--- src/rtl/adder_arbiter_pkg.sv ---
`default_nettype none
// ============================================================================
// Module      : adder_arbiter_pkg
// Description : Shared definitions for the adder arbiter. Contains the FSM
//               state encoding, the datapath width and the round-robin
//               pick function used by rr_arbiter.
// Revision    : 1.0 - initial release
// ============================================================================
package adder_arbiter_pkg;

   localparam int DATA_W = 16;

   localparam logic [1:0] IDLE = 2'd0;
   localparam logic [1:0] EXEC = 2'd1;
   localparam logic [1:0] RESP = 2'd2;

   typedef enum logic [1:0] {
      ST_IDLE = IDLE,
      ST_EXEC = EXEC,
      ST_RESP = RESP
   } state_t;

   // Returns the first set bit of req searching upward from last+1 and
   // wrapping modulo num. With no bit set the previous owner is returned;
   // callers qualify the result with |req.
   function automatic int unsigned rr_pick(input logic [7:0]  req,
                                           input int unsigned last,
                                           input int unsigned num);
      int unsigned pick;
      int unsigned idx;
      logic        found;
      pick  = last;
      idx   = 0;
      found = 1'b0;
      for (int unsigned k = 1; k <= 8; k++) begin
         if (!found && (k <= num)) begin
            idx = (last + k) % num;
            if (|(req & (8'd1 << idx))) begin
               pick  = idx;
               found = 1'b1;
            end
         end
      end
      return pick;
   endfunction

endpackage
`default_nettype wire

--- src/rtl/adder_16bit.sv ---
`default_nettype none
// ============================================================================
// Module      : adder_16bit
// Description : 16-bit ripple adder with carry in/out.
//               Ports: a, b (16) operands; cin carry-in;
//                      sum (16) result; cout carry-out.
// Revision    : 1.0 - initial release
// ============================================================================
module adder_16bit (
   input  logic [15:0] a,
   input  logic [15:0] b,
   input  logic        cin,
   output logic [15:0] sum,
   output logic        cout
);

   assign {cout, sum} = {1'b0, a} + {1'b0, b} + {16'd0, cin};

endmodule
`default_nettype wire

--- src/rtl/rr_arbiter.sv ---
`default_nettype none
// ============================================================================
// Module      : rr_arbiter
// Description : Combinational round-robin grant. Searches req upward from
//               last_grant+1 with wraparound.
//               Ports: req (NUM_REQ) requests; last_grant (ID_W) previous
//                      owner; grant (NUM_REQ) one-hot grant; grant_id (ID_W)
//                      granted index; any_req high when any request is set.
// Revision    : 1.0 - initial release
// ============================================================================
module rr_arbiter
   import adder_arbiter_pkg::*;
#(
   parameter int NUM_REQ = 4,
   parameter int ID_W    = 2
) (
   input  logic [NUM_REQ-1:0] req,
   input  logic [ID_W-1:0]    last_grant,
   output logic [NUM_REQ-1:0] grant,
   output logic [ID_W-1:0]    grant_id,
   output logic               any_req
);

   logic [7:0] w_req8;

   always_comb begin
      w_req8                = '0;
      w_req8[NUM_REQ-1:0]   = req;
      any_req               = |req;
      grant_id              = ID_W'(rr_pick(w_req8, 32'(last_grant), NUM_REQ));
      grant                 = any_req ? (NUM_REQ'(1) << grant_id) : '0;
   end

endmodule
`default_nettype wire

--- src/rtl/adder_arbiter.sv ---
`default_nettype none
// ============================================================================
// Module      : adder_arbiter
// Description : Shares one adder_16bit between NUM_REQ requesters using
//               round-robin arbitration and valid/ready handshakes. One
//               operation is accepted, executed and held as a tagged result
//               until the consumer takes it.
//               Ports: clk, rst (async active-high);
//                      req_valid/req_cin (NUM_REQ), req_a/req_b (16*NUM_REQ)
//                      requester side; req_ready (NUM_REQ) one-hot accept;
//                      res_valid, res_ready, res_sum (16), res_cout,
//                      res_id (ID_W) result side; busy when not idle.
//               Build option: ADDER_ARB_OVF_EN adds res_ovf, the registered
//               signed overflow of the add.
// Revision    : 1.0 - initial release
// ============================================================================
module adder_arbiter
   import adder_arbiter_pkg::*;
#(
   parameter int NUM_REQ = 4,
   parameter int ID_W    = 2
) (
   input  logic                      clk,
   input  logic                      rst,
   input  logic [NUM_REQ-1:0]        req_valid,
   input  logic [DATA_W*NUM_REQ-1:0] req_a,
   input  logic [DATA_W*NUM_REQ-1:0] req_b,
   input  logic [NUM_REQ-1:0]        req_cin,
   output logic [NUM_REQ-1:0]        req_ready,
   output logic                      res_valid,
   input  logic                      res_ready,
   output logic [DATA_W-1:0]         res_sum,
   output logic                      res_cout,
   output logic [ID_W-1:0]           res_id,
`ifdef ADDER_ARB_OVF_EN
   output logic                      res_ovf,
`endif
   output logic                      busy
);

   generate
      if (ID_W != $clog2(NUM_REQ)) begin : g_bad_id_w
         $error("adder_arbiter: ID_W must equal $clog2(NUM_REQ)");
      end
      if ((NUM_REQ < 2) || (NUM_REQ > 8)) begin : g_bad_num_req
         $error("adder_arbiter: NUM_REQ must be in 2..8");
      end
   endgenerate

   state_t              r_state;
   state_t              w_state_next;

   logic [ID_W-1:0]     r_last_grant;
   logic [NUM_REQ-1:0]  w_grant;
   logic [ID_W-1:0]     w_grant_id;
   logic                w_any_req;
   logic                w_accept;

   logic [DATA_W-1:0]   w_sel_a;
   logic [DATA_W-1:0]   w_sel_b;
   logic                w_sel_cin;

   logic [DATA_W-1:0]   r_op_a;
   logic [DATA_W-1:0]   r_op_b;
   logic                r_op_cin;
   logic [ID_W-1:0]     r_op_id;

   logic [DATA_W-1:0]   w_add_sum;
   logic                w_add_cout;

   logic [DATA_W-1:0]   r_res_sum;
   logic                r_res_cout;
   logic [ID_W-1:0]     r_res_id;

   rr_arbiter #(
      .NUM_REQ (NUM_REQ),
      .ID_W    (ID_W)
   ) u_rr_arbiter (
      .req        (req_valid),
      .last_grant (r_last_grant),
      .grant      (w_grant),
      .grant_id   (w_grant_id),
      .any_req    (w_any_req)
   );

   // The adder only ever sees the latched operands, so requesters may change
   // their inputs freely once the accept cycle has passed.
   adder_16bit u_adder (
      .a    (r_op_a),
      .b    (r_op_b),
      .cin  (r_op_cin),
      .sum  (w_add_sum),
      .cout (w_add_cout)
   );

   // Operand mux for the granted slice.
   always_comb begin
      w_sel_a   = '0;
      w_sel_b   = '0;
      w_sel_cin = 1'b0;
      for (int i = 0; i < NUM_REQ; i++) begin
         if (ID_W'(i) == w_grant_id) begin
            w_sel_a   = req_a[i*DATA_W +: DATA_W];
            w_sel_b   = req_b[i*DATA_W +: DATA_W];
            w_sel_cin = req_cin[i];
         end
      end
   end

   // Accept is suppressed while reset is asserted so no handshake can
   // complete against a block that is about to discard it.
   assign w_accept  = (r_state == ST_IDLE) && w_any_req && !rst;
   assign req_ready = w_accept ? w_grant : '0;
   assign res_valid = (r_state == ST_RESP);
   assign busy      = (r_state != ST_IDLE);
   assign res_sum   = r_res_sum;
   assign res_cout  = r_res_cout;
   assign res_id    = r_res_id;

   always_ff @(posedge clk or posedge rst) begin
      if (rst) begin
         r_state <= ST_IDLE;
      end else begin
         r_state <= w_state_next;
      end
   end

   // RESP never accepts a new request so req_ready does not depend on
   // res_ready.
   always_comb begin
      w_state_next = r_state;
      case (r_state)
         ST_IDLE: if (w_any_req) w_state_next = ST_EXEC;
         ST_EXEC: w_state_next = ST_RESP;
         ST_RESP: if (res_ready) w_state_next = ST_IDLE;
         default: w_state_next = ST_IDLE;
      endcase
   end

   always_ff @(posedge clk or posedge rst) begin
      if (rst) begin
         r_last_grant <= ID_W'(NUM_REQ - 1);
         r_op_a       <= '0;
         r_op_b       <= '0;
         r_op_cin     <= 1'b0;
         r_op_id      <= '0;
         r_res_sum    <= '0;
         r_res_cout   <= 1'b0;
         r_res_id     <= '0;
      end else begin
         if (w_accept) begin
            r_op_a       <= w_sel_a;
            r_op_b       <= w_sel_b;
            r_op_cin     <= w_sel_cin;
            r_op_id      <= w_grant_id;
            r_last_grant <= w_grant_id;
         end
         if (r_state == ST_EXEC) begin
            r_res_sum  <= w_add_sum;
            r_res_cout <= w_add_cout;
            r_res_id   <= r_op_id;
         end
      end
   end

`ifdef ADDER_ARB_OVF_EN
   logic r_res_ovf;

   // Signed overflow: like-signed operands producing a differently-signed sum.
   always_ff @(posedge clk or posedge rst) begin
      if (rst) begin
         r_res_ovf <= 1'b0;
      end else if (r_state == ST_EXEC) begin
         r_res_ovf <= (r_op_a[DATA_W-1] == r_op_b[DATA_W-1]) &&
                      (w_add_sum[DATA_W-1] != r_op_a[DATA_W-1]);
      end
   end

   assign res_ovf = r_res_ovf;
`endif

endmodule
`default_nettype wire

--- config.mk ---
export PLATFORM = ihp-sg13g2
export DESIGN_NAME = adder_arbiter
export DESIGN_NICKNAME = d
export VERILOG_FILES = /design/src/rtl/adder_arbiter_pkg.sv /design/src/rtl/adder_16bit.sv /design/src/rtl/rr_arbiter.sv /design/src/rtl/adder_arbiter.sv
export SDC_FILE = /design/constraint.sdc
export NUM_CORES = 1
export LEC_CHECK = 0
export BUFFER_PORTS_ARGS = -buffer_cell sg13g2_buf_2
export CAP_MARGIN = 20
export CORE_UTILIZATION = 35
export DETAILED_ROUTE_END_ITERATION = 10
export HOLD_SLACK_MARGIN = 0.15
export MAX_ROUTING_LAYER = Metal4
export SLEW_MARGIN = 20
export SYNTH_ARGS = -nofsm -noshare
export SYNTH_HDL_FRONTEND = slang
export SYNTH_HIERARCHICAL = 1
export SYNTH_SLANG_ARGS = --single-unit
--- constraint.sdc ---
create_clock -name clk -period 1.95 [get_ports clk]
set_clock_uncertainty 0.1 [all_clocks]
set_input_delay 0.39 -clock clk [delete_from_list [all_inputs] [get_ports clk]]
set_output_delay 0.39 -clock clk [all_outputs]
set_load 0.005 [all_outputs]
--- ihp-sg13g2_excerpts/config.mk ---
# From ihp-sg13g2/config.mk (excerpt)
# The design's config.mk overrides what is set with ?=.
export DONT_USE_CELLS += \
sg13g2_lgcp_1 \
sg13g2_sighold \
sg13g2_slgcp_1 \
sg13g2_dfrbp_2
export IO_PLACER_V ?= Metal2
export IO_PLACER_H ?= Metal3
export CORE_MARGIN ?= 17.5
export PLACE_DENSITY ?= 0.65
export MIN_ROUTING_LAYER    ?= Metal2
export MAX_ROUTING_LAYER    ?= Metal5
--- ihp-sg13g2_excerpts/tech.lef ---
# From ihp-sg13g2/lef/sg13g2_tech.lef (excerpt)
LAYER Metal2
  TYPE ROUTING ;
  DIRECTION VERTICAL ;
  PITCH 0.48 ;
  WIDTH 0.20 ;
END Metal2
LAYER Metal3
  TYPE ROUTING ;
  DIRECTION HORIZONTAL ;
  PITCH 0.42 ;
  WIDTH 0.20 ;
END Metal3
LAYER Metal4
  TYPE ROUTING ;
  DIRECTION VERTICAL ;
  PITCH 0.48 ;
  WIDTH 0.20 ;
END Metal4
LAYER Metal5
  TYPE ROUTING ;
  DIRECTION HORIZONTAL ;
  PITCH 0.42 ;
  WIDTH 0.20 ;
END Metal5
# From ihp-sg13g2/lef/sg13g2_stdcell.lef (excerpt)
SITE CoreSite
  CLASS CORE ;
  SIZE 0.48 BY 3.78 ;
END CoreSite
--- ihp-sg13g2_excerpts/setRC.tcl ---
# From ihp-sg13g2/setRC.tcl (excerpt)
# Resistance in kohm and capacitance in pF, per um of wire. Final timing uses extracted values instead.
set_layer_rc -layer Metal2 -resistance 2.53519E-03 -capacitance 1.69121E-04
set_layer_rc -layer Metal3 -resistance 1.54329E-03 -capacitance 1.82832E-04
set_layer_rc -layer Metal4 -resistance 6.31424E-04 -capacitance 1.66454E-04
set_layer_rc -layer Metal5 -resistance 6.84051E-04 -capacitance 8.57431E-05
set_wire_rc -signal -resistance 2.07259E-03 -capacitance 1.73072E-04
set_wire_rc -clock -resistance 2.48603E-03 -capacitance 1.44812E-04
--- ihp-sg13g2_excerpts/cells.lib ---
/* Excerpt of the cell library that the flow read, with its values unchanged. Cells: for some kinds
   of gate, the type with the most total area after synthesis of run 1. It also covers part of the
   worst setup path after layout of run 1. Delay tables are given for some arcs of that path. Of an
   arc's conditions, only those that set its delay on the path are kept. Other cells, attributes and
   tables are omitted. */
/* ihp-sg13g2/lib/sg13g2_stdcell_typ_1p20V_25C.lib */
library (sg13g2_stdcell_typ_1p20V_25C) {
  delay_model : table_lookup;
  capacitive_load_unit (1,pf);
  leakage_power_unit : "1pW";
  time_unit : "1ns";
  voltage_unit : "1V";
  nom_temperature : 25;
  nom_voltage : 1.2;
  operating_conditions (sg13g2_stdcell_typ_1p20V_25C) {
    process : 1;
    temperature : 25;
    voltage : 1.2;
  }
  lu_table_template (TIMING_DELAY_7x7ds1) {
    variable_1 : input_net_transition;
    variable_2 : total_output_net_capacitance;
  }
  cell (sg13g2_a221oi_1) {
    area : 14.5152;
    pin (Y) {
      direction : "output";
      function : "!((A1*A2)+(B1*B2)+C1)";
      timing () {
        related_pin : "A1";
        timing_sense : negative_unate;
        timing_type : combinational;
        when : "(A2 * B1 * !B2 * !C1)";
        cell_rise (TIMING_DELAY_7x7ds1) {
          index_1 ("0.0186, 0.0966, 0.174, 0.3294, 0.6408, 1.263, 2.5074");
          index_2 ("0.001, 0.0234, 0.039, 0.0648, 0.108, 0.18, 0.3");
          values ( \
            "0.10679, 0.30735, 0.444921, 0.671691, 1.05128, 1.68375, 2.7378", \
            "0.135137, 0.3378, 0.475713, 0.703604, 1.08316, 1.71695, 2.77014", \
            "0.154811, 0.360753, 0.498959, 0.72667, 1.1073, 1.73988, 2.79421", \
            "0.183059, 0.401952, 0.541986, 0.770378, 1.15091, 1.784, 2.83895", \
            "0.219355, 0.471195, 0.61993, 0.854234, 1.2376, 1.87153, 2.92674", \
            "0.256057, 0.574737, 0.74316, 0.998888, 1.39894, 2.04265, 3.09675", \
            "0.29415, 0.717137, 0.92849, 1.22462, 1.67253, 2.3567, 3.43885" \
          );
        }
      }
    }
    pin (A1) {
      direction : "input";
      capacitance : 0.00296655;
    }
    pin (A2) {
      direction : "input";
      capacitance : 0.00300247;
    }
    pin (B1) {
      direction : "input";
      capacitance : 0.00292453;
    }
    pin (B2) {
      direction : "input";
      capacitance : 0.00302059;
    }
    pin (C1) {
      direction : "input";
      capacitance : 0.0028559;
    }
  }
  cell (sg13g2_buf_8) {
    area : 23.5872;
    cell_leakage_power : 692.69;
    pin (X) {
      direction : "output";
      function : "A";
    }
    pin (A) {
      direction : "input";
      capacitance : 0.00856578;
    }
  }
  cell (sg13g2_dfrbpq_1) {
    area : 48.9888;
    cell_leakage_power : 510.516;
    pin (Q) {
      direction : "output";
      function : "IQ";
    }
    pin (CLK) {
      direction : "input";
      capacitance : 0.00276968;
    }
    pin (D) {
      direction : "input";
      capacitance : 0.00141962;
    }
    pin (RESET_B) {
      direction : "input";
      capacitance : 0.00508666;
    }
    ff (IQ,IQN) {
      clear : "RESET_B'";
      clocked_on : "CLK";
      next_state : "D";
    }
  }
  cell (sg13g2_mux4_1) {
    area : 38.1024;
    cell_leakage_power : 464.975;
    pin (X) {
      direction : "output";
      function : "(A0*(!S0*!S1))+(A1*(S0*!S1))+(A2*(!S0*S1))+(A3*(S0*S1))";
    }
    pin (A0) {
      direction : "input";
      capacitance : 0.0027824;
    }
    pin (A1) {
      direction : "input";
      capacitance : 0.00275974;
    }
    pin (A2) {
      direction : "input";
      capacitance : 0.00278105;
    }
    pin (A3) {
      direction : "input";
      capacitance : 0.00284281;
    }
    pin (S0) {
      direction : "input";
      capacitance : 0.00824878;
    }
    pin (S1) {
      direction : "input";
      capacitance : 0.00501805;
    }
  }
  cell (sg13g2_nor2b_2) {
    area : 12.7008;
    pin (Y) {
      direction : "output";
      function : "!(A+!B_N)";
      timing () {
        related_pin : "A";
        timing_sense : negative_unate;
        timing_type : combinational;
        cell_fall (TIMING_DELAY_7x7ds1) {
          index_1 ("0.0186, 0.0966, 0.174, 0.3294, 0.6408, 1.263, 2.5074");
          index_2 ("0.001, 0.0468, 0.078, 0.1296, 0.216, 0.36, 0.6");
          values ( \
            "0.0200522, 0.0762119, 0.112291, 0.171912, 0.271965, 0.438044, 0.715133", \
            "0.0392955, 0.122412, 0.161426, 0.222074, 0.321781, 0.488043, 0.765435", \
            "0.0494213, 0.157155, 0.202748, 0.268606, 0.370846, 0.537196, 0.814311", \
            "0.06187, 0.209249, 0.267419, 0.347226, 0.46118, 0.633665, 0.911071", \
            "0.0779327, 0.285803, 0.365152, 0.469308, 0.611523, 0.81034, 1.10478", \
            "0.0969394, 0.391791, 0.504998, 0.648573, 0.839886, 1.09313, 1.44283", \
            "0.116019, 0.526807, 0.692118, 0.90115, 1.1668, 1.51546, 1.96978" \
          );
        }
      }
    }
    pin (A) {
      direction : "input";
      capacitance : 0.00567165;
    }
    pin (B_N) {
      direction : "input";
      capacitance : 0.00268047;
    }
  }
  cell (sg13g2_o21ai_1) {
    area : 9.072;
    pin (Y) {
      direction : "output";
      function : "!((A1+A2)*B1)";
      timing () {
        related_pin : "A2";
        timing_sense : negative_unate;
        timing_type : combinational;
        cell_fall (TIMING_DELAY_7x7ds1) {
          index_1 ("0.0186, 0.0966, 0.174, 0.3294, 0.6408, 1.263, 2.5074");
          index_2 ("0.001, 0.0234, 0.039, 0.0648, 0.108, 0.18, 0.3");
          values ( \
            "0.0393224, 0.133673, 0.19786, 0.304057, 0.481726, 0.777599, 1.27088", \
            "0.0625656, 0.168741, 0.233757, 0.340186, 0.518086, 0.81456, 1.30742", \
            "0.0752713, 0.197652, 0.26575, 0.373535, 0.551716, 0.848064, 1.34173", \
            "0.0903018, 0.244209, 0.320506, 0.435625, 0.617644, 0.914489, 1.40805", \
            "0.105905, 0.314431, 0.408094, 0.540585, 0.739224, 1.04678, 1.54334", \
            "0.119384, 0.412472, 0.536391, 0.703169, 0.938571, 1.28172, 1.80436", \
            "0.127418, 0.532428, 0.707497, 0.935265, 1.23622, 1.65535, 2.25106" \
          );
        }
      }
    }
    pin (A1) {
      direction : "input";
      capacitance : 0.00337155;
    }
    pin (A2) {
      direction : "input";
      capacitance : 0.0033406;
    }
    pin (B1) {
      direction : "input";
      capacitance : 0.00320963;
    }
  }
  cell (sg13g2_xnor2_1) {
    area : 14.5152;
    cell_leakage_power : 194.767;
    pin (Y) {
      direction : "output";
      function : "!(A^B)";
    }
    pin (A) {
      direction : "input";
      capacitance : 0.00562179;
    }
    pin (B) {
      direction : "input";
      capacitance : 0.00508831;
    }
  }
}
* After elaboration in Yosys (flattened, before gate mapping) *
Cells that the tools add are included.

operators by class
  $add $sub $neg = 6
  equality and inequality tests = 7
  shifts and indexed selects = 5
  mux-type cells = 29
  bitwise logic cells = 4
  reductions and logical operators = 12

operator list
  operator                                              number
  2-to-1 mux 16 bit                                     8
  AND 4 x 8 -> 8 bit                                    4
  OR reduction 8 bit                                    4
  << shifter 1 x 2 -> 8 bit (first input constant)      4
  2-to-1 mux 2 bit                                      9
  adder 16 x 16 -> 17 bit                               1
  adder 17 x 1 -> 17 bit                                1
  2-to-1 mux 1 bit                                      9
  2-to-1 mux 4 bit                                      2
  case mux 2 bit (3 select lines)                       1
  adder 2 x 1 -> 2 bit (second input constant)          2
  adder 2 bit (second input constant)                   2
  equality test 2 bit (first input constant)            2
  logical NOT 2 bit                                     2
  OR reduction 4 bit                                    1
  << shifter 1 x 2 -> 4 bit (first input constant)      1
  equality test 1 x 2 -> 1 bit (first input constant)   1
  equality test 2 x 1 -> 1 bit (second input constant)  1
  equality test 2 bit (second input constant)           1
  logical AND 1 bit                                     2
  != test 2 x 1 -> 1 bit (second input constant)        1
  != test 2 bit (second input constant)                 1
  AND reduction 2 bit                                   1
  nonzero test 2 bit                                    1
  logical NOT 1 bit                                     1

storage, ports and cells
  register bits after elaboration = 58
  output and inout port bits = 25

* Longest topological paths before layout *
Gate-level depths: netlist of run 1.

  word-level depth = 16
  mapped depth = 12

* Hierarchy *
The synthesis of run 1 kept the hierarchy.

by module, submodules not included
  module         times used  cells each  area each (um^2)
  adder_arbiter  1           180         5,584.7
  adder_16bit    1           113         1,235.5
  rr_arbiter     1           31          315.7

* Worst setup path after synthesis of run 1 *
No wires, ideal clock.

  path type = input port to output port
  start = in rst
  end = out req_ready[0]
  data arrival time = 1.399 ns
  setup slack = 0.061 ns
  stages = 6
  buffers on the path = 3
  path through = inv_2 > and3_1 > buf_8 > buf_16 > buf_16 > and2_1

on the way
  longest elaborated chain between the ends = 3

ends and longest elaborated chain
  element                      line                  source
  start: declaration           adder_arbiter.sv:24   input logic rst,
  logical NOT 1 bit (no line)  n/a
  logical AND 1 bit            adder_arbiter.sv:112  assign w_accept = (r_state == ST_IDLE) && w_any_req && !rst;
  2-to-1 mux 4 bit             adder_arbiter.sv:113  assign req_ready = w_accept ? w_grant : '0;
  end: declaration             adder_arbiter.sv:29   output logic [NUM_REQ-1:0] req_ready,

No other way between the ends.

* Final worst setup path of run 1 *
  start = reg r_op_a[3]
  end = reg r_res_sum[15], in the netlist res_sum[15]

on the way
  longest elaborated chain between the ends = 2

ends and longest elaborated chain
  element                   line                  source
  start: declaration        adder_arbiter.sv:63   logic [DATA_W-1:0] r_op_a;
  start signal: assignment  adder_arbiter.sv:152  r_op_a <= w_sel_a;
  adder 16 x 16 -> 17 bit   adder_16bit.sv:17     assign {cout, sum} = {1'b0, a} + {1'b0, b} + {16'd0, cin};
  adder 17 x 1 -> 17 bit    adder_16bit.sv:17
  named net w_add_sum[15]   adder_arbiter.sv:68   logic [DATA_W-1:0] w_add_sum;
  end signal: assignment    adder_arbiter.sv:159  r_res_sum <= w_add_sum;
  end: declaration          adder_arbiter.sv:71   logic [DATA_W-1:0] r_res_sum;

The timed path passes the listed nets, and every way through them passes these cells.
A chain may end at the register's enable or synchronous reset.

* Cells and area after synthesis of run 1, for the excerpt's cell types *
cells by type
  cell              number  area of all instances (um^2)
  dfrbpq_1          58      2,841.4
  mux4_1            33      1,257.4
  xnor2_1           25      362.9
  buf_8             7       165.1
  o21ai_1           16      145.2
  a221oi_1          3       43.5
  nor2b_2           2       25.4
  other types (27)  180     2,295.1
  total             324     7,135.9

* Slew, load and delay along the final worst setup path of run 1 *
Loads are pin plus wire capacitance. Wire resistance can move a delay away from a plain table lookup.

start of the path
  path type = flip-flop to flip-flop
  launch clock arrival = 0.2830 ns

arcs
  cell      pins      edge in and out  wire delay to the input (ns)  input slew (ns)  fanout  output load (pF)  arc delay (ns)  arrival at the output (ns)
  dfrbpq_1  CLK -> Q  rise -> fall     0.0000                        0.0264           8       0.0395            0.2484          0.5314
  o21ai_1   A1 -> Y   fall -> rise     0.0004                        0.1260           2       0.0107            0.1731          0.7048
  a21oi_1   A2 -> Y   rise -> fall     0.0001                        0.1417           1       0.0049            0.1030          0.8080
  a21o_1    B1 -> X   fall -> fall     0.0000                        0.0609           1       0.0036            0.1152          0.9232
  a21o_2    A2 -> X   fall -> fall     0.0000                        0.0292           6       0.0294            0.1776          1.1008
  a221oi_1  A1 -> Y   fall -> rise     0.0008                        0.0702           1       0.0063            0.1733          1.2748
  nor2b_2   A -> Y    rise -> fall     0.0000                        0.1486           4       0.0262            0.1005          1.3754
  o21ai_1   A2 -> Y   fall -> rise     0.0004                        0.0747           2       0.0079            0.1294          1.5052
  o21ai_1   A2 -> Y   rise -> fall     0.0001                        0.1151           1       0.0093            0.1062          1.6115
  xnor2_1   A -> Y    fall -> fall     0.0002                        0.0751           1       0.0045            0.1122          1.7239
  mux2_1    A1 -> X   fall -> fall     0.0000                        0.0552           1       0.0021            0.1154          1.8393

end of the path
  data arrival time = 1.8394 ns
  required time = 2.0218 ns
  setup slack = 0.1825 ns

==> results of run 1 <==
-- sequential cells by signal, summed over array words and instances (netlist names) --
signal / cells
r_op_a: 16
r_op_b: 16
res_sum: 16
r_last_grant: 2
r_op_id: 2
r_state: 2
res_id: 2
r_op_cin: 1
res_cout: 1
-- worst paths after layout --
kind                             from              end  slack (ns)  cells past startpoint
max                         r_op_a[3]      res_sum[15]        0.18                     10
min                        res_sum[6]       res_sum[6]        0.21                      1
max reg2reg                 r_op_a[3]      res_sum[15]        0.18                     10
min reg2reg                res_sum[6]       res_sum[6]        0.21                      1
max in group asynchronous         rst  r_last_grant[1]        0.73                      5
min in group asynchronous         rst      res_sum[12]        0.27                      2
-- timing repair --
item                                   in CTS  in global routing
setup endpoints to repair                   0                  1
endpoints found under the hold margin       0                  0
resized for setup                           0                  1
-- where the power goes --
group | switching (mW) | total [mW] | internal [mW]
clock | 0.443 | 1.68 | 1.23
combinational | 1.40 | 3.60 | 2.20
sequential | 0.379 | 2.88 | 2.50
total | 2.22 | 8.15 | 5.93
-- worst reg2reg max path, stage delays in order, from the launching register on --
cell and delay (ns):
dfrbpq_1 0.25, o21ai_1 0.17, a21oi_1 0.10, a21o_1 0.12, a21o_2 0.18, a221oi_1 0.17
nor2b_2 0.10, o21ai_1 0.13, o21ai_1 0.11, xnor2_1 0.11, mux2_1 0.12
-- stage by stage --
stage	hold slack, ns	util, %	instances
after floorplan	0.199	-	324
after global placement	0.209	43.2	503
after detailed placement	0.210	43.2	505
after CTS	0.205	47.2	528
after global routing	0.210	47.2	528
final	0.214	47.2	528
-- placed cells by master, fill, tap and decap left out, types with 15 or more instances in the layout --
master,instances
buf_2,165
dfrbpq_1,58
mux2_1,47
mux4_1,33
buf_1,27
xnor2_1,25
inv_1,17
nor2_1,17
buf_16,16
o21ai_1,16
nand2_1,15
-- area by class of cell --
type	instances	share of cell area, %
Clock buffer	17	7.99
Inverter	13	1.08
Timing Repair Buffer	198	19.2
Sequential cell	58	30.3
Multi-Input combinational cell	236	41.1
Clock inverter	6	0.348
-- routing by layer --
| layer | vias up | routed length (µm) | global-route usage [%] |
|---|---|---|---|
| Metal2 | 1383 | 8680 | 17.4 |
| Metal3 | 58 | 6650 | 10.5 |
| Metal4 | 0 | 358 | 0 |
| Metal1 | 1673 | - | - |
| Metal5 | - | 0 | - |
-- cells by family (layout without fill, tap and decap cells) --
family,after synthesis,after routing,share of synthesized area (%)
AOI/OAI and AO/OA,45,45,6.74
xor gates and xnor gates,32,32,6.51
buffers and inverters,30,234,6.23
DFF,58,58,39.8
muxes,89,89,32.1
and+or+nand+nor,70,70,8.62
==> metrics.md, run 1 <==
| Metric | Value |
|---|---|
| Hold crit path type | flip-flop to flip-flop |
| Synth Register Bits | 58 |
| Mean Syn Cell Area | approximately 22 µm² |
| Antenna-violating nets left | 0 |
| 1st-iter DRT viols | between 100 and 150 |
| DR DRC count | 0 |
| Crit path buffers/inverters | 0 |
| Multi-input gate area | 0.00385 mm² |
| First-pass GRT wire length | approximately 24,000 µm |
| Post-placement cell area | between 0.008 and 0.009 mm² |
| Io pins | approximately 160 |
| CP Capture Type | flip-flop |
| Yosys top cell area share | between 30% and 40% |
| Detailed-route vias per instance | around 5.9 |
| Max-Slew Margin vs Limit | approximately nine tenths |
| Initial antenna violation count | 0 |
| Top_reg_cell synth | dfrbpq_1 |
| Peak VDD IR | around 0.006 V |
| Worst Path Arrival | ~1.8 ns |
| Die span in y | approximately 180 µm |
| Lkg Pwr | roughly 740 nW |
| Post-CTS Hold Buffers | 0 |
| Slowest cell on the critical path | dfrbpq_1 |
| Max_cap viols | 0 |
| Die area | about 0.032 mm² |
| Cell area after layout | ~0.0094 mm² |
| Place WS | 0.179 ns |
| Die width | ~180 µm |
| Sequential area share after synthesis | roughly two fifths |
| Syn_nets | 463 |
| Max Clk Rate | between 500 and 600 MHz |
| Post-CTS setup repair buffer count | 0 |
| CTS tree | done |
| Total number of vias | a little over 3,000 |
| Tap Count | 0 |
| Fraction of the cycle the final worst path needs | 90.6% |
| Ratio of cells with drive above 1 in the final layout | 39.2% |
| Delay-heaviest family, CP | compound AO/OA/AOI/OAI gates |
| Hold Violations, Final | 0 |
| Synth unique cells | 34 |
| Final period demand of the worst path | approximately 1.8 ns |
| CP Max Fanout | 8 |
| Fin nets | about 660 |
| Crit path cell chain | o21ai_1, a21oi_1, a21o_1, a21o_2, a221oi_1, nor2b_2, o21ai_1, o21ai_1, xnor2_1, mux2_1 |
| GRT overflow | 0 |
| Most instantiated cells after synthesis | 58 x dfrbpq_1, 47 x mux2_1, 33 x mux4_1, 25 x xnor2_1, 17 x nor2_1 |
| Most frequent CP cell | o21ai_1 |
| Max-fanout violation count | 1 |
| Area contributors post-synth | dfrbpq_1 40%, mux4_1 18%, mux2_1 12% |
| Final setup viols | 0 |
| Longest Clk Path Bufs | 2 |
| Pwr Total | roughly 8 mW |
| Detail Placement HPWL | ~13,000 µm |
| Site row count | 37 |
| Setup crit start kind | flip-flop |
| Failing checks | fanout limit |
| Wire length per cell | 29.7 µm |
| Sequential cell area | between 0.002 and 0.003 mm² |
| Setup CP Type | flip-flop to flip-flop |
| Yosys warns | 5 |
| Clock latency on the worst-skew pair | 0.29 ns |
| Slew at the pin with the worst max-slew slack | 0.288 ns |
| Synthesized instance count | ~320 |
| Syn Std Cell Area | a little over 0.007 mm² |
| Cts bufs inserted | 17 |
| Largest net degree at the start of global routing | 17 |
| Core area | between 0.015 and 0.02 mm² |
| Drt total wl | about 16,000 µm |
| Placer Congestion | around 0.72 |
| Final Worst Setup Slack | about 0.18 ns |
| RSZ-0062 raised after global routing | no |
| Final setup TNS | 0 ns |
| Clk slew on worst S/H paths | 0.03 ns |
| Filler cells | about 1,100 |
| H-tree depth | 4 |
| Max incr delay on CP | 0.25 ns |
| WP data required | 2.02 ns |
| PortBufs | ~160 |
| Antenna diode count | 0 |
| Clock sink count | 58 |
| Pre-antenna DRT Iters | 4 |
| Total Routing Usage GR | about a tenth |
| Layout area overhead | 31.4% |
| Slew Viols, Final | 0 |
| Number of global-route vias before repair | ~3,400 |
| Top cell type by total area after synthesis | dfrbpq_1 |
| P per Cell Area | 870 mW/mm² |
| Clock root buffer | buf_8 |
| Initial Util | 35.9% |
| Status | finished with violations |
| Most numerous cell in the Yosys netlist | dfrbpq_1 |
Note: power is estimated with default switching activity, not from simulation.
==> run 2, diff against run 1 <==
--- a/config.mk
+++ b/config.mk
@@ -11,6 +11,8 @@
 export DETAILED_ROUTE_END_ITERATION = 10
 export HOLD_SLACK_MARGIN = 0.15
 export MAX_ROUTING_LAYER = Metal4
+export SETUP_SLACK_MARGIN = 0.3
+export SKIP_LAST_GASP = 1
 export SLEW_MARGIN = 20
 export SYNTH_ARGS = -nofsm -noshare
 export SYNTH_HDL_FRONTEND = slang
==> metrics.md, run 2 (same netlist as run 1, synthesis figures left out) <==
| Metric | Value |
|---|---|
| RSZ-0062 raised after global routing | yes |
| Clock latency on the worst-skew pair | 0.29 ns |
| Antenna diode count | 0 |
| Routed Metal2 length | roughly 9000 µm |
| Total Routing Usage GR | a little under 10% |
| Clk slew on worst S/H paths | roughly 0.03 ns |
| Start point of the critical path | r_op_b[4] |
| Placer Congestion | approximately 0.73 |
| Total number of vias | ~3,100 |
| Fraction of the cycle the final worst path needs | around 85% |
| Die area | 0.0316 mm² |
| Pre-antenna DRT Iters | 4 |
| DR DRC count | 0 |
| Hold crit path type | flip-flop to flip-flop |
| Slew Viols, Final | 0 |
| GRT overflow | 0 |
| Placed Cells | approximately 500 |
| Setup CP Type | flip-flop to flip-flop |
| Min-delay src | res_sum[1] |
| Detailed-route vias per instance | 5.81 |
| Longest Clk Path Bufs | 2 |
| Multi-input gate area | between 0.003 and 0.004 mm² |
| Lkg Pwr | slightly above 700 nW |
| Max-Slew Margin vs Limit | between 80% and 90% |
| Failing checks | fanout limit |
| Status | finished with violations |
| Largest net degree at the start of global routing | 17 |
| CP Capture Type | flip-flop |
| Clock sink count | slightly below 60 |
| Initial antenna violation count | 0 |
| Commonest non-fill, non-tap cell in the layout | buf_2 |
| Die width | approximately 180 µm |
| WL Metal4 | between 500 and 600 µm |
| PortBufs | ~160 |
| Clock root buffer | buf_8 |
| Peak VDD IR | slightly below 0.01 V |
| Initial Util | between 30 and 40% |
| Final period demand of the worst path | between 1.5 and 2 ns |
| 1st-iter DRT viols | about 130 |
| Worst Path Arrival | between 1.5 and 2 ns |
| Place WS | 0.152 ns |
| Filler cells | between 1,000 and 1,500 |
| Final setup TNS | 0 ns |
| CTS tree | done |
| Max Clk Rate | slightly above 600 MHz |
| Io pins | around 160 |
| R2r startpoint | r_op_b[4] |
| Setup crit start kind | flip-flop |
| P per Cell Area | a little under 900 mW/mm² |
| Max_cap viols | 0 |
| Site row count | 37 |
| H-tree depth | 4 |
| First-pass GRT wire length | approximately 24,000 µm |
| Final Worst Setup Slack | between 0.2 and 0.3 ns |
| Fin nets | 671 |
| Drt total wl | between 15,000 and 20,000 µm |
| Number of global-route vias before repair | roughly 3,400 |
| Final setup viols | 0 |
| Hold Violations, Final | 0 |
| Cts bufs inserted | 17 |
| Ratio of cells with drive above 1 in the final layout | between 40% and 50% |
| Most frequent cells in the layout | 169 x buf_2, 52 x dfrbpq_1, 47 x mux2_1, 33 x mux4_1, 32 x buf_1 |
| Core area | a little under 0.02 mm² |
| WP data required | approximately 2 ns |
| Max layer used | Metal4 |
| Metal3 wire len | between 6000 and 7000 µm |
| Max-fanout violation count | 1 |
| Sequential cell area | between 0.002 and 0.003 mm² |
| Antenna-violating nets left | 0 |
| Layout area overhead | 32.8% |
| CP Max Fanout | 6 |
| Slew at the pin with the worst max-slew slack | between 0.2 and 0.3 ns |
| Die span in y | between 150 and 200 µm |
| Post-CTS Hold Buffers | 0 |
| Tap Count | 0 |
| Detail Placement HPWL | between 10,000 and 15,000 µm |
| Wire length per cell | between 30 and 40 µm |
| Final std cells w/o fill | roughly 540 |
run 2: changes by cell type in the layout (fill, tap and decap cells not counted), moves of 3 or more:
cell and delta:
buf_4 -3, buf_2 +4, dfrbpq_2 +6, buf_1 +5
dfrbpq_1 -6
run 2: worst paths after layout:
check / end / slack [ns] / cells past startpoint
setup / recovery: res_sum[12] / 0.30 / 11
hold / removal: res_sum[1] / 0.21 / 1
setup reg to reg: res_sum[12] / 0.30 / 11
hold reg to reg: res_sum[1] / 0.21 / 1
max in group asynchronous: r_op_a[3] / 0.62 / 6
min in group asynchronous: r_op_a[12] / 0.42 / 3
run 2: timing repair:
item,4_1_cts,5_1_grt
endpoints found under the setup margin,5,23
setup buffers,7,3
resized for setup,4,9
pin swaps,8,7
run 2: cell type report:
cell class,instances,share of cell area (%)
clock buffer,17,7.91
clock inverter,6,0.345
timing repair buffer,206,19.8
multi-input combinational,236,40.7
sequential,58,30.1
inverter,13,1.13
run 2: per-stage QoR:
step	util [%]	area [µm²]	total power, mW	hold slack [ns]
2_1_floorplan	-	7140	5.79	0.199
3_3_place_gp	43.2	8580	6.44	0.209
3_5_place_dp	43.2	8590	6.52	0.210
4_1_cts	47.5	9430	8.30	0.205
5_1_grt	47.7	9470	8.79	0.188
6_report	47.7	9470	8.28	0.214
run 2: metal layers:
layer | vias to the layer above | track usage, %
Metal1 | 1689 | -
Metal2 | 1352 | 18.0
Metal3 | 75 | 10.4
Metal4 | 0 | 0.243
Metal5 | - | -
run 2: worst max-delay path, cell delays in order, from the launching register on:
cell,delay [ns]
dfrbpq_2,0.21
nor3_1,0.15
o21ai_1,0.09
a21o_1,0.13
a21o_2,0.15
buf_1,0.07
a21o_1,0.13
o21ai_1,0.13
a21oi_1,0.09
a21oi_1,0.09
xnor2_1,0.10
mux2_1,0.10
run 2: power breakdown:
group | total [mW] | internal (mW) | switching (mW)
registers | 2.89 | 2.51 | 0.375
logic | 3.71 | 2.27 | 1.43
clock network | 1.69 | 1.23 | 0.452
